<file path="src/rtl/machine_seq_detect.sv">
// Serial N-bit pattern detector: registered match pulse, prefix-match state, saturating match count.
// Outputs update on the edge that consumes a bit (zero extra latency); no backpressure, bits are taken whenever valid=1.
module machine_seq_detect #(
    parameter int           N             = 4,
    parameter int           CNT_W         = 8,
    parameter logic [N-1:0] RESET_PATTERN = 4'b1011
) (
    input  logic                     CLK,
    input  logic                     RESET,
    input  logic                     x,
    input  logic                     valid,
    input  logic                     overlap,
    input  logic                     load,
    input  logic [N-1:0]             pattern_in,
    output logic                     F,
    output logic [$clog2(N+1)-1:0]   S,
    output logic [CNT_W-1:0]         count,
    output logic                     sat
);

    localparam int               SW      = $clog2(N+1);
    localparam logic [SW-1:0]    FULL    = SW'(N);
    localparam logic [CNT_W-1:0] CNT_MAX = '1;

    logic [N-1:0]     pat_q, pat_d;
    logic [N-1:0]     hist_q, hist_d;
    logic [SW-1:0]    len_q, len_d;
    logic             f_q, f_d;
    logic [SW-1:0]    s_q, s_d;
    logic [CNT_W-1:0] cnt_q, cnt_d;
    logic             sat_q, sat_d;
    logic             hit;

    // Longest suffix of the history (newest bit at bit 0) that equals a prefix of the pattern.
    function automatic logic [SW-1:0] prefix_len(input logic [N-1:0] h,
                                                 input logic [SW-1:0] len,
                                                 input logic [N-1:0] p);
        logic [SW-1:0] best;
        logic [N-1:0]  mask;
        best = '0;
        for (int k = 1; k <= N; k++) begin
            mask = N'((1 << k) - 1);
            if ((SW'(k) <= len) && (((h ^ (p >> (N - k))) & mask) == '0)) begin
                best = SW'(k);
            end
        end
        return best;
    endfunction

    always_comb begin
        pat_d  = pat_q;
        hist_d = hist_q;
        len_d  = len_q;
        cnt_d  = cnt_q;
        f_d    = 1'b0;
        hit    = 1'b0;
        if (load) begin
            pat_d  = pattern_in;
            hist_d = '0;
            len_d  = '0;
        end else if (valid) begin
            hist_d = {hist_q[N-2:0], x};
            len_d  = (len_q == FULL) ? FULL : len_q + 1'b1;
            hit    = (len_d == FULL) && (hist_d == pat_q);
            if (hit) begin
                f_d = 1'b1;
                if (cnt_q != CNT_MAX) begin
                    cnt_d = cnt_q + 1'b1;
                end
                // Non-overlapping mode starts the next match from scratch.
                if (!overlap) begin
                    hist_d = '0;
                    len_d  = '0;
                end
            end
        end
        s_d   = prefix_len(hist_d, len_d, pat_d);
        sat_d = (cnt_d == CNT_MAX);
    end

    always_ff @(posedge CLK) begin
        if (!RESET) begin
            pat_q  <= RESET_PATTERN;
            hist_q <= '0;
            len_q  <= '0;
            f_q    <= 1'b0;
            s_q    <= '0;
            cnt_q  <= '0;
            sat_q  <= 1'b0;
        end else begin
            pat_q  <= pat_d;
            hist_q <= hist_d;
            len_q  <= len_d;
            f_q    <= f_d;
            s_q    <= s_d;
            cnt_q  <= cnt_d;
            sat_q  <= sat_d;
        end
    end

    assign F     = f_q;
    assign S     = s_q;
    assign count = cnt_q;
    assign sat   = sat_q;

endmodule

</file>
<file path="config.mk">
export PLATFORM = asap7
export DESIGN_NAME = machine_seq_detect
export DESIGN_NICKNAME = d
export VERILOG_FILES = /design/src/rtl/machine_seq_detect.sv
export SDC_FILE = /design/constraint.sdc
export NUM_CORES = 1
export LEC_CHECK = 0
export ABC_AREA = 1
export BUFFER_PORTS_ARGS = -buffer_cell BUFx2_ASAP7_75t_R
export CAP_MARGIN = 0
export CORE_MARGIN = 2
export CORE_UTILIZATION = 45
export CORNER = TC
export DETAILED_ROUTE_END_ITERATION = 16
export PLACE_DENSITY_LB_ADDON = 0.08
export SLEW_MARGIN = 20
export SYNTH_ARGS = -nofsm -noshare
export SYNTH_HDL_FRONTEND = slang
export SYNTH_SLANG_ARGS = --single-unit
</file>
<file path="constraint.sdc">
# times in ps, capacitances in fF
create_clock -name CLK -period 690 [get_ports CLK]
set_clock_uncertainty 20 [all_clocks]
set_input_delay 172.5 -clock CLK [delete_from_list [all_inputs] [get_ports CLK]]
set_output_delay 172.5 -clock CLK [all_outputs]
set_load 2 [all_outputs]
</file>
# Yosys cells after proc, flatten, opt, wreduce, memory -nomap -nowiden
# Index checks and enable logic that the tools add are counted.
[totals]
reg_bits = 24
inputBits = 10
out_inout_bits = 13
[classes]
add_sub_neg = 2
order_cmp = 4
n_eq_ne = 5
n_mux = 19
bitwise = 6
n_reduce_logical = 11
[ops]
columns = ["operator", "count"]
rows = [
  ["2-to-1 mux 8 bit", 4],
  ["2-to-1 mux 3 bit", 8],
  ["2-to-1 mux 4 bit", 5],
  ["zero test 4 bit", 4],
  ["adder 8 x 1 -> 8 bit, second input constant", 1],
  ["== test 8 bit, second input constant", 1],
  ["inequality test 8 bit, second input constant", 1],
  ["== test 3 bit, second input constant", 2],
  ["<= comparator 2 x 3 -> 1 bit, first input constant", 2],
  ["logical AND 1 bit", 5],
  ["== test 4 bit", 1],
  ["XOR 4 bit", 1],
  ["adder 3 x 1 -> 3 bit, second input constant", 1],
  ["<= comparator 1 x 3 -> 1 bit, first input constant", 1],
  ["<= comparator 3 bit, first input constant", 1],
  ["OR reduction 3 bit", 1],
  ["XOR 3 bit", 1],
  ["2-to-1 mux 1 bit", 2],
  ["NOT 1 bit", 2],
  ["OR reduction 2 bit", 1],
  ["XOR 2 bit", 1],
  ["XOR 1 bit", 1],
]

# Logic depth before layout (Yosys ltp)
# Gate-level depths: netlist of run 1.
[logic_depth]
depth_word = 14
ltp_mapped = 13
ltp_nobuf = 12

# Worst setup path before layout of run 1
# OpenSTA, ideal clock, no wires.
[synth_path]
path_type = "input port to flip-flop"
startpoint = "input valid"
endpoint = "register s_q[0] (netlist: S[0])"
setup_time_ps = 20.3
t_arrival_ps = 381.0
required_ps = 649.7
slack_ps = 268.7
cell_stages = 9
n_path_buf = 1
path_cell_list = "BUFx3 > INVx1 > AO21x1 > AOI21x1 > XOR2x1 > NAND2x1 > NOR2x1 > NOR2x1 > NOR2x2"
[synth_via]
elab_chain_cells = 8
elab_cells_between_ends = 24
cone_classes = "order compare: 4; mux: 7; bitwise: 4; reduce/logical: 9"
[synth_lines]
columns = ["item", "line", "text"]
rows = [
  ["from (decl)", "11", "input logic valid,"],
  ["parallel branches: the longest is 8 deep, another holds <= comparator 1 x 3 -> 1 bit", "n/a", ""],
  ["to (signal assigned)", "87", "s_q <= '0;"],
  ["to (signal assigned)", "95", "s_q <= s_d;"],
  ["to (decl)", "29", "logic [SW-1:0] s_q, s_d;"],
]
# Several ways; the timed one is not identified.
# A chain may end at the register's enable or synchronous reset.

# Final worst setup path of run 1
[layout_path]
startpoint = "input x"
endpoint = "register s_q[1] (netlist: S[1])"
[layout_via]
elab_chain_cells = 10
elab_cells_between_ends = 24
cone_classes = "order compare: 3; eq/ne: 1; mux: 9; bitwise: 3; reduce/logical: 8"
[layout_lines]
columns = ["item", "line", "text"]
rows = [
  ["from (decl)", "10", "input logic x,"],
  ["parallel branches: the longest is 10 deep, another holds <= comparator 2 x 3 -> 1 bit", "n/a", ""],
]
# Several ways; the timed one is not identified.

==> metrics.cfg, run 1 <==
[setup_path]
cpLargestDelayFamily = simple AND/OR/NAND/NOR gates
worst_setup_path_end_kind = flop
critPathMaxStageDelay_ps = 38
r2r-end = S[1]
cp_max_fo = 6
arrival_ps = 416
startpoint_type = input port
reg2regPathDepth = 11
worst_path_max_delay_cell = AOI21x1
worstPathRequired_ps = 708
crit_chain = BUFx2, XNOR2x2, NOR2x2, NAND3x2, OAI21x1, AOI21x1, XOR2x1, NAND2x1, NOR2x1, NOR2x1, NOR2x2
regToRegSetupSlack_ps = 334
reg2reg_from = len_q[2]
crit_type = in2reg
crit_buf_inv = 1

[power]
internal-power_uw = 55.8
ir_drop_mv = 0.784
p_sw_uw = 23.6
power.leakage_uw = 0.0227
p_clk_share_pct = 25.2
powerDensity_mw_per_mm2 = 2900
seqPwrFrac_pct = 54.3
combPwrFrac_pct = 20.5
sw_frac_of_total_pct = 29.7

[drt]
drc = 0
dr.pass1.iters = 2
wl_per_cell_um = 1.55
via_per_inst = 5.62
via_count = 1541
wirelength_um = 426
drt_iter0_markers = 17
drtAntennaViolNets = 0

[clock_network]
cts.sinks = 24
clock_latency_ps = 51
cts_made_buffers = 3
clk_path_buf_depth = 2
clock-root-buffer = BUFx2
cts_setup_buffers = 0
cts-resized-gates = 0
cts_tree = built
clkSlewWorstSetupHoldPaths_ps = 43
h-tree-depth = 1
cts_hold_buf = 0

[sta]
period_minus_slack_ps = 398
finalCritPeriodShare_pct = 57.7
rsz0062_at_grt = no
hold_violations = 0
max_freq_ghz = 2.51
tns_ps = 0
setup_viol = 0
hold_slack_ps = 54.3
slew_violations = 0
tightest_slew_ps = 116
relSlewSlack_pct = 63.6

[outcome]
status = complete, no violations

[global_route]
track_usage_pct = 4.07
grt.overflow.total = 0
first_global_vias = 1569
grt_pass1_wl_um = 708
grt_max_degree = 14

[yosys]
netlist_instances = 203
synth_area_per_cell_sq_um = 0.122
ys_warn_count = 1
yosysUniqueCellTypes = 28
synth_nets = 213
yosysSeqAreaShare_pct = 28.3
synth_seq_cells = 24
synth_area_sq_um = 24.7

[die]
core-area_sq_um = 51.6
die_h_um = 11.4
start_util_pct = 47.9
ios = 23
die_w_um = 11.4
rows = 26
die_area_sq_um = 130

[cells_and_area]
fin_nets = 233
layout_commonest_cell = NOR2x1
synthToLayoutAreaGrowth_pct = 11.0
final_cell_mix = 32 x NOR2x1, 29 x INVx1, 25 x BUFx2
stdcell_count = 274
drive_above_1_share_pct = 29.3
diodes = 0
final_util_pct = 53.2

[worst_hold_path]
whs_path_depth = 1
hp-class = reg2reg
holdPathEnd = count[4]
min_from = count[4]

[place]
hpwl_um = 356
globalplace.congestion = 0.525
io_buffers = 22
dp.cells = 270

[run]
drv_cap = 0

==> power by group through the flow <==
stage	combinational [uW]	sequential, uW	clock [uW]
finish	16.3	43.1	20.0
global route	17.2	43.2	21.3
CTS	16.4	43.1	20.4
detailed placement	16.4	45.0	0
global placement	16.3	45.0	0
floorplan	15.3	44.5	0
==> layer usage <==
layer  routed length, um  GRT usage (%)  up-vias
M6                     0              0        0
M2                   180           8.91      819
M3                   204           7.96       44
M4                    23           1.37       18
M1                     -              -      660
M5                    18           1.50        0
M7                     0              0        -
==> flip-flops by register name (all words and copies together) (netlist names) <==
register / flops
count: 8
hist_q: 4
pat_q: 4
S: 3
len_q: 3
F: 1
sat: 1
==> cell usage after synthesis <==
library cell,instances,area [sq um]
XNOR2x2,4,0.642
OR4x1,1,0.102
NOR2x2,5,0.729
BUFx3,1,0.0875
NOR3x1,5,0.802
AOI22x1,1,0.146
BUFx2,3,0.219
XNOR2x1,1,0.175
NAND2x1,17,1.49
NAND3x1,3,0.481
OAI21x1,13,1.52
XOR2x1,3,0.525
AND3x2,1,0.102
INVx6,1,0.117
AND3x1,5,0.437
AOI21x1,9,1.05
XOR2x2,8,1.28
INVx1,29,1.27
NAND2x2,2,0.292
AO21x1,11,0.962
NAND3x2,1,0.292
OR3x1,3,0.262
OA21x2,5,0.510
NOR2x1,32,2.80
DFFHQNx1,24,7.00
AND2x2,10,0.875
BUFx6f,3,0.437
INVx2,2,0.117
==> through the flow <==
| step | total power, uW | cell area [sq um] | worst slack [ps] |
|---|---|---|---|
| 2_1_floorplan | 59.9 | 24.7 | 269 |
| 3_3_place_gp | 61.2 | 27.1 | 240 |
| 3_5_place_dp | 61.4 | 27.1 | 235 |
| 4_1_cts | 79.9 | 27.4 | 295 |
| 5_1_grt | 81.6 | 27.4 | 285 |
| 6_report | 79.4 | 27.4 | 292 |
==> cell families after synthesis <==
kind of cell / share of synthesized area, %
simple gates: 35.0
buf+inv: 9.09
compound gates: 16.9
flops: 28.3
xor+xnor: 10.6
==> worst max path at each step <==
stage | startpoint | end | slack (ps) | depth (start not counted)
floorplan | valid | S[0] | 269 | 9
global placement | x | S[1] | 240 | 11
detailed placement | x | S[1] | 235 | 11
CTS | x | S[1] | 295 | 11
global route | x | S[1] | 285 | 11
finish | x | S[1] | 292 | 11
==> layout make-up <==
class | instances | area, sq um
clock buffers | 4 | 0.335
fillers | 298 | 24.1
inverters | 32 | 1.50
multi-input cells | 140 | 15.5
flip-flops and latches | 24 | 7.00
well taps | 52 | 1.52
repair buffers | 22 | 1.60
(Power assumes the default switching activity.)
==> run 2, diff against run 1 <==
--- a/config.mk
+++ b/config.mk
@@ -5,7 +5,7 @@
 export SDC_FILE = /design/constraint.sdc
 export NUM_CORES = 1
 export LEC_CHECK = 0
-export ABC_AREA = 1
+export ABC_AREA = 0
 export BUFFER_PORTS_ARGS = -buffer_cell BUFx2_ASAP7_75t_R
 export CAP_MARGIN = 0
 export CORE_MARGIN = 2
==> constraint.sdc (replaced) <==
# times in ps, capacitances in fF
create_clock -name CLK -period 370 [get_ports CLK]
set_clock_uncertainty 20 [all_clocks]
set_input_delay 92.5 -clock CLK [delete_from_list [all_inputs] [get_ports CLK]]
set_output_delay 92.5 -clock CLK [all_outputs]
set_load 2 [all_outputs]
==> run 2 against run 1 <==
Against the previous run: final area decreased by 3.2%; largest cell class unchanged; total power rose by 78%; critical path type is now reg2reg; sequential power increased by 84%; wire length is 3.3% lower; utilization grew 4.1 points.
==> metrics.cfg, run 2 <==
[outcome]
status = complete, no violations  ; unchanged

[sta]
relSlewSlack_pct = 74.7  ; was 63.6%
max_freq_ghz = 2.82
tns_ps = 0  ; unchanged
setup_viol = 0  ; unchanged
setup_ws_ps = 15.7  ; was 292 ps
finalCritPeriodShare_pct = 95.8
slew_violations = 0  ; unchanged
hold_violations = 0  ; unchanged
period_minus_slack_ps = 354
tightest_slew_ps = 81.0  ; was 116 ps
rsz0062_at_grt = no  ; unchanged

[yosys]
yosysTopAreaCell = DFFHQNx1  ; unchanged
synth_commonest_cells = 24 x DFFHQNx1, 23 x INVx1, 16 x AO21x1  ; was 32 x NOR2x1, 29 x INVx1, 24 x DFFHQNx1
async_flop_share_pct = 0  ; unchanged
yosysUniqueCellTypes = 32  ; was 28
yosysSeqAreaShare_pct = 32.2  ; was 28.3%
synth_top_area_share_pct = 32.2  ; was 28.3%
synth_area_leaders = DFFHQNx1 32%, AO21x1 6.4%, NOR2x1 5.2%  ; was DFFHQNx1 28%, NOR2x1 11%, OAI21x1 6.1%
synth_seq_cells = 24  ; unchanged
synth_most_common_cell = DFFHQNx1  ; was NOR2x1
ys.flop_type = DFFHQNx1  ; unchanged
ys_warn_count = 1  ; unchanged
synth_area_sq_um = 21.7  ; was 24.7 sq um
synth_area_per_cell_sq_um = 0.124  ; was 0.122 sq um
netlist_instances = 176  ; was 203
synth_nets = 186  ; was 213

[clock_network]
clk_path_buf_depth = 2  ; unchanged
h-tree-depth = 1  ; unchanged
cts_made_buffers = 3  ; unchanged
cts.sinks = 24  ; unchanged
clock-root-buffer = BUFx2  ; unchanged
cts_tree = built  ; unchanged
clkSlewWorstSetupHoldPaths_ps = 41  ; was 43 ps
clock_latency_ps = 50  ; was 51 ps

[setup_path]
cpLargestDelayFamily = compound AO/OA/AOI/OAI gates  ; was simple AND/OR/NAND/NOR gates
crit_chain = NOR2x1, NAND2x1, AO211x2, BUFx3, NAND2x1, AO221x1, OR4x1, OA211x2  ; was BUFx2, XNOR2x2, NOR2x2, NAND3x2, OAI21x1, AOI21x1, XOR2x1, NAND2x1, NOR2x1, NOR2x1, NOR2x2
crit_buf_inv = 1  ; unchanged
worst_path_max_delay_cell = DFFHQNx1  ; was AOI21x1
worstPathRequired_ps = 402  ; was 708 ps
arrival_ps = 387  ; was 416 ps
cp_max_fo = 8  ; was 6
worst_setup_path_end_kind = flop  ; unchanged
startpoint_type = flop  ; was input port
critPathMaxStageDelay_ps = 73  ; was 38 ps
critPathMostFrequentCell = NAND2x1
crit_type = reg2reg  ; was in2reg

[cells_and_area]
stdcell_count = 267  ; was 274
drive_above_1_share_pct = 39.2  ; was 29.3%
diodes = 0  ; unchanged
fin_nets = 228  ; was 233
synthToLayoutAreaGrowth_pct = 22.1  ; was 11.0%
final_cell_mix = 25 x BUFx2, 24 x DFFHQNx1, 23 x INVx1  ; was 32 x NOR2x1, 29 x INVx1, 25 x BUFx2
multi_input_area_sq_um = 13.0  ; was 15.5 sq um
layout_commonest_cell = BUFx2  ; was NOR2x1
fillers = 262  ; was 298
seq_area_sq_um = 7.00  ; unchanged
largest_register_ffs = 8  ; unchanged
design_area_sq_um = 26.5  ; was 27.4 sq um
final_util_pct = 57.3  ; was 53.2%

[global_route]
first_global_vias = 1517  ; was 1,569
grt_pass1_wl_um = 674  ; was 708 um
grt_max_degree = 18  ; was 14
grt.overflow.total = 0  ; unchanged
track_usage_pct = 4.14  ; was 4.07%

[drt]
m2_length_um = 184  ; was 180 um
drt_iter0_markers = 36  ; was 17
wl_m3_um = 187  ; was 204 um
drtAntennaViolNets = 0  ; unchanged
dr.pass1.iters = 2  ; unchanged
m4_length_um = 26  ; was 23 um
via_per_inst = 5.99  ; was 5.62
via_count = 1599  ; was 1,541
wl_per_cell_um = 1.54  ; was 1.55 um
drc = 0  ; unchanged
wirelength_um = 412  ; was 426 um

[power]
powerDensity_mw_per_mm2 = 5310  ; was 2900 mW/mm^2
ir_drop_mv = 1.46  ; was 0.784 mV
power.leakage_uw = 0.0247  ; was 0.0227 uW

[place]
place_ws_ps = -26.2  ; was 235 ps
dp.cells = 262  ; was 270
globalplace.congestion = 0.540  ; was 0.525
io_buffers = 22  ; unchanged
place_area_sq_um = 26.2  ; was 27.1 sq um
hpwl_um = 341  ; was 356 um

[die]
start_util_pct = 47.0  ; was 47.9%
die_area_sq_um = 120  ; was 130 sq um
ios = 23  ; unchanged
rows = 25  ; was 26
die_w_um = 11.0  ; was 11.4 um
die_h_um = 11.0  ; was 11.4 um
core-area_sq_um = 46.3  ; was 51.6 sq um

[run]
drv_cap = 0  ; unchanged

[worst_hold_path]
hp-class = in2reg  ; was reg2reg

[run 2: per-layer routing]
layer	part of all wire, %	track usage, %	vias to the layer above
M1	-	-	678
M2	45	9.34	846
M3	45	8.05	60
M4	6.3	1.32	15
M5	3.4	1.29	0
M6	0	0	0
M7	0	0	-
[run 2: area by class of cell]
type | instances | area share (%)
multi-input cells | 120 | 48.8
flip-flops and latches | 24 | 26.4
repair buffers | 46 | 14.4
well taps | 50 | 5.49
inverters | 23 | 3.79
clock buffers | 3 | 0.824
clock inverters | 1 | 0.275
[run 2: cells by family (layout without fill, tap and decap cells)]
group | after synthesis | count (layout) | share of synthesized area, %
flip-flops | 24 | 24 | 32.2
AO/OA/AOI/OAI | 45 | 45 | 24.2
buffers and inverters | 32 | 73 | 8.18
XOR/XNOR | 9 | 9 | 6.71
AND/OR/NAND/NOR | 66 | 66 | 28.7
[run 2: metrics by stage]
| stage | hold WS (ps) | power [uW] |
|---|---|---|
| 2_1_floorplan | 53.3 | 105 |
| 3_3_place_gp | 57.1 | 111 |
| 3_5_place_dp | 57.7 | 111 |
| 4_1_cts | 49.6 | 142 |
| 5_1_grt | 49.7 | 145 |
| 6_report | 49.1 | 141 |
[run 2: timing repair]
item,in CTS,in global routing
hold buffers,0,0
setup endpoints to repair,0,2
resized for setup,0,0
setup buffers,0,1
[run 2: path summary, 6_finish.rpt]
check	startpoint	end	slack, ps	depth (start not counted)
setup / recovery	len_q[0]	S[0]	16	8
hold / removal	RESET	pat_q[3]	49	2
setup reg to reg	len_q[0]	S[0]	16	8
hold reg to reg	count[1]	count[1]	56	2
[run 2: power by group]
| part | internal (uW) | switching, uW | total, uW | leakage (uW) |
|---|---|---|---|---|
| clock | 9.60 | 24.0 | 33.6 | 0.000281 |
| sequential | 77.7 | 1.37 | 79.1 | 0.00529 |
| combinational | 14.4 | 13.9 | 28.3 | 0.0191 |
[run 2: worst register-to-register path, stage by stage (launching register included)]
cell,delay (ps)
DFFHQNx1,73
NOR2x1,30
NAND2x1,32
AO211x2,52
BUFx3,26
NAND2x1,9
AO221x1,31
OR4x1,45
OA211x2,40
==> run 3, diff against run 2 <==
--- a/config.mk
+++ b/config.mk
@@ -6,11 +6,13 @@
 export NUM_CORES = 1
 export LEC_CHECK = 0
 export ABC_AREA = 0
+export ABC_CLOCK_PERIOD_IN_PS = 370
 export BUFFER_PORTS_ARGS = -buffer_cell BUFx2_ASAP7_75t_R
 export CAP_MARGIN = 0
 export CORE_MARGIN = 2
 export CORE_UTILIZATION = 45
 export CORNER = TC
+export CTS_BUF_LIST = BUFx4_ASAP7_75t_R
 export DETAILED_ROUTE_END_ITERATION = 16
 export PLACE_DENSITY_LB_ADDON = 0.08
 export SLEW_MARGIN = 20
==> run 3 against run 2 <==
Against the previous run: die area did not move; critical path depth did not move; final area rose by 0.33%; combinational power barely moved; non-clock buffer count did not move; clock power rose by 19%; utilization rose by 0.19 points; count of clock-buffer cells in the layout did not move; wire length rose by 1.2%; worst hold slack got worse by 0.38 ps; setup slack got worse by 1.5 ps; largest power group unchanged.
==> metrics.cfg, run 3 (synthesis results as in run 2) <==
[outcome]
status = complete, no violations  ; unchanged

[die]
die_area_sq_um = 120  ; unchanged
die_h_um = 11.0  ; unchanged
rows = 25  ; unchanged
ios = 23  ; unchanged
start_util_pct = 47.0  ; unchanged
die_w_um = 11.0  ; unchanged
core-area_sq_um = 46.3  ; unchanged

[clock_network]
clock_latency_ps = 54  ; was 50 ps
clock-root-buffer = BUFx4  ; was BUFx2
cts_tree = built  ; unchanged
cts-resized-gates = 0  ; unchanged
cts_made_buffers = 3  ; unchanged
h-tree-depth = 1  ; unchanged
clk_path_buf_depth = 2  ; unchanged
cts.sinks = 24  ; unchanged
clkSlewWorstSetupHoldPaths_ps = 25  ; was 41 ps

[setup_path]
reg2reg_from = len_q[0]  ; unchanged
worstPathRequired_ps = 402  ; about the same
startpoint_type = flop  ; unchanged
cp-startpoint = len_q[0]  ; unchanged
critPathMostFrequentCell = NAND2x1  ; unchanged
worst_setup_path_end_kind = flop  ; unchanged
cp_max_fo = 8  ; unchanged
worst_path_max_delay_cell = DFFHQNx1  ; unchanged
critPathMaxStageDelay_ps = 69  ; was 73 ps
crit_buf_inv = 1  ; unchanged
cpLargestDelayFamily = compound AO/OA/AOI/OAI gates  ; unchanged
arrival_ps = 387  ; about the same
crit_type = reg2reg  ; unchanged
crit_chain = NOR2x1, NAND2x1, AO211x2, BUFx3, NAND2x1, AO221x1, OR4x1, OA211x2  ; unchanged

[power]
powerDensity_mw_per_mm2 = 5540  ; was 5310 mW/mm^2
ir_drop_mv = 1.89  ; was 1.46 mV
sw_frac_of_total_pct = 26.6  ; was 27.9%
seqPwrFrac_pct = 53.8  ; was 56.1%
finalPower_uw = 148  ; was 141 uW
power.leakage_uw = 0.0248  ; was 0.0247 uW
p_clk_share_pct = 27.0  ; was 23.8%
combPwrFrac_pct = 19.2  ; was 20.1%
internal-power_uw = 108  ; was 102 uW
p_sw_uw = 39.3  ; about the same

[global_route]
grt_pass1_wl_um = 677  ; was 674 um
first_global_vias = 1518  ; was 1,517
grt_max_degree = 18  ; unchanged
grt.overflow.total = 0  ; unchanged
track_usage_pct = 4.18  ; was 4.14%

[cells_and_area]
largest_register_ffs = 8  ; unchanged
synthToLayoutAreaGrowth_pct = 22.5  ; was 22.1%
final_cell_mix = 24 x DFFHQNx1, 23 x INVx1, 22 x BUFx2, 22 x BUFx3, 16 x AO21x1  ; was 25 x BUFx2, 24 x DFFHQNx1, 23 x INVx1
final_util_pct = 57.5  ; was 57.3%
stdcell_count = 267  ; unchanged
fin_nets = 228  ; unchanged
diodes = 0  ; unchanged
layout_commonest_cell = DFFHQNx1  ; was BUFx2
fillers = 264  ; was 262
drive_above_1_share_pct = 39.2  ; unchanged

[drt]
dr.pass1.iters = 2  ; unchanged
via_count = 1606  ; was 1,599
wirelength_um = 417  ; was 412 um
wl_m3_um = 192  ; was 187 um
wl_per_cell_um = 1.56  ; was 1.54 um
m4_length_um = 33  ; was 26 um
drtAntennaViolNets = 0  ; unchanged
via_per_inst = 6.01  ; was 5.99
drt_iter0_markers = 13  ; was 36
m2_length_um = 177  ; was 184 um
drc = 0  ; unchanged

[sta]
relSlewSlack_pct = 74.7  ; about the same
finalCritPeriodShare_pct = 96.2  ; was 95.8%
period_minus_slack_ps = 356  ; was 354 ps
hold_violations = 0  ; unchanged
rsz0062_at_grt = no  ; unchanged
tightest_slew_ps = 81.0  ; about the same
setup_viol = 0  ; unchanged
slew_violations = 0  ; unchanged
max_freq_ghz = 2.81  ; was 2.82 GHz

[place]
globalplace.congestion = 0.540  ; unchanged
dp.cells = 262  ; unchanged
io_buffers = 22  ; unchanged
hpwl_um = 341  ; unchanged

[worst_hold_path]
hp-class = in2reg  ; unchanged
min_from = RESET  ; unchanged

[run]
drv_cap = 0  ; unchanged

[run 3: cell count changes in the layout (fill, tap and decap cells not counted)]
cell / previous run / this run
BUFx2: 25 / 22
BUFx4: 0 / 3
[run 3: layout make-up]
| type | instances | area [sq um] | share of cell area, % |
|---|---|---|---|
| inverter | 23 | 1.01 | 3.78 |
| timing repair buffer | 46 | 3.82 | 14.3 |
| multi-input combinational | 120 | 13.0 | 48.7 |
| clock buffer | 3 | 0.306 | 1.15 |
| tap | 50 | 1.46 | 5.48 |
| clock inverter | 1 | 0.0729 | 0.274 |
| sequential | 24 | 7.00 | 26.3 |
[run 3: path summary, 6_finish.rpt]
check / to / slack, ps / depth (start not counted)
max: S[0] / 14 / 8
min reg2reg: count[1] / 58 / 2
min: pat_q[3] / 49 / 2
max reg2reg: S[0] / 14 / 8
[run 3: per-stage QoR]
step                      cell area [sq um]  setup TNS [ps]  hold WS [ps]  worst slack (ps)
after floorplan                        21.7           -23.4          53.3             -7.85
after global placement                 26.2           -71.1          57.1             -23.0
after detailed placement               26.2           -87.4          57.7             -26.2
after CTS                              26.5               0          49.9              7.92
after global routing                   26.6               0          50.8              3.94
final                                  26.6               0          48.7              14.2
[run 3: per-layer routing]
layer	GRT usage, %	share of wire [%]	vias up
M1	-	-	678
M2	9.34	42	839
M3	8.21	46	75
M4	1.32	7.9	14
M5	1.32	3.1	0
M6	0	0	0
M7	0	0	-
[run 3: what timing repair did]
| item | CTS | global route |
|---|---|---|
| hold buffers | 0 | 0 |
| setup endpoints to repair | 0 | 2 |
| setup buffers | 0 | 1 |
[run 3: power by group through the flow]
stage	Combinational (uW)	Sequential (uW)	Clock (uW)
4_1_cts	28.1	79.4	40.9
3_3_place_gp	27.9	82.7	0
2_1_floorplan	22.0	82.6	0
6_report	28.3	79.4	39.9
3_5_place_dp	28.0	82.7	0
5_1_grt	29.4	79.5	42.7
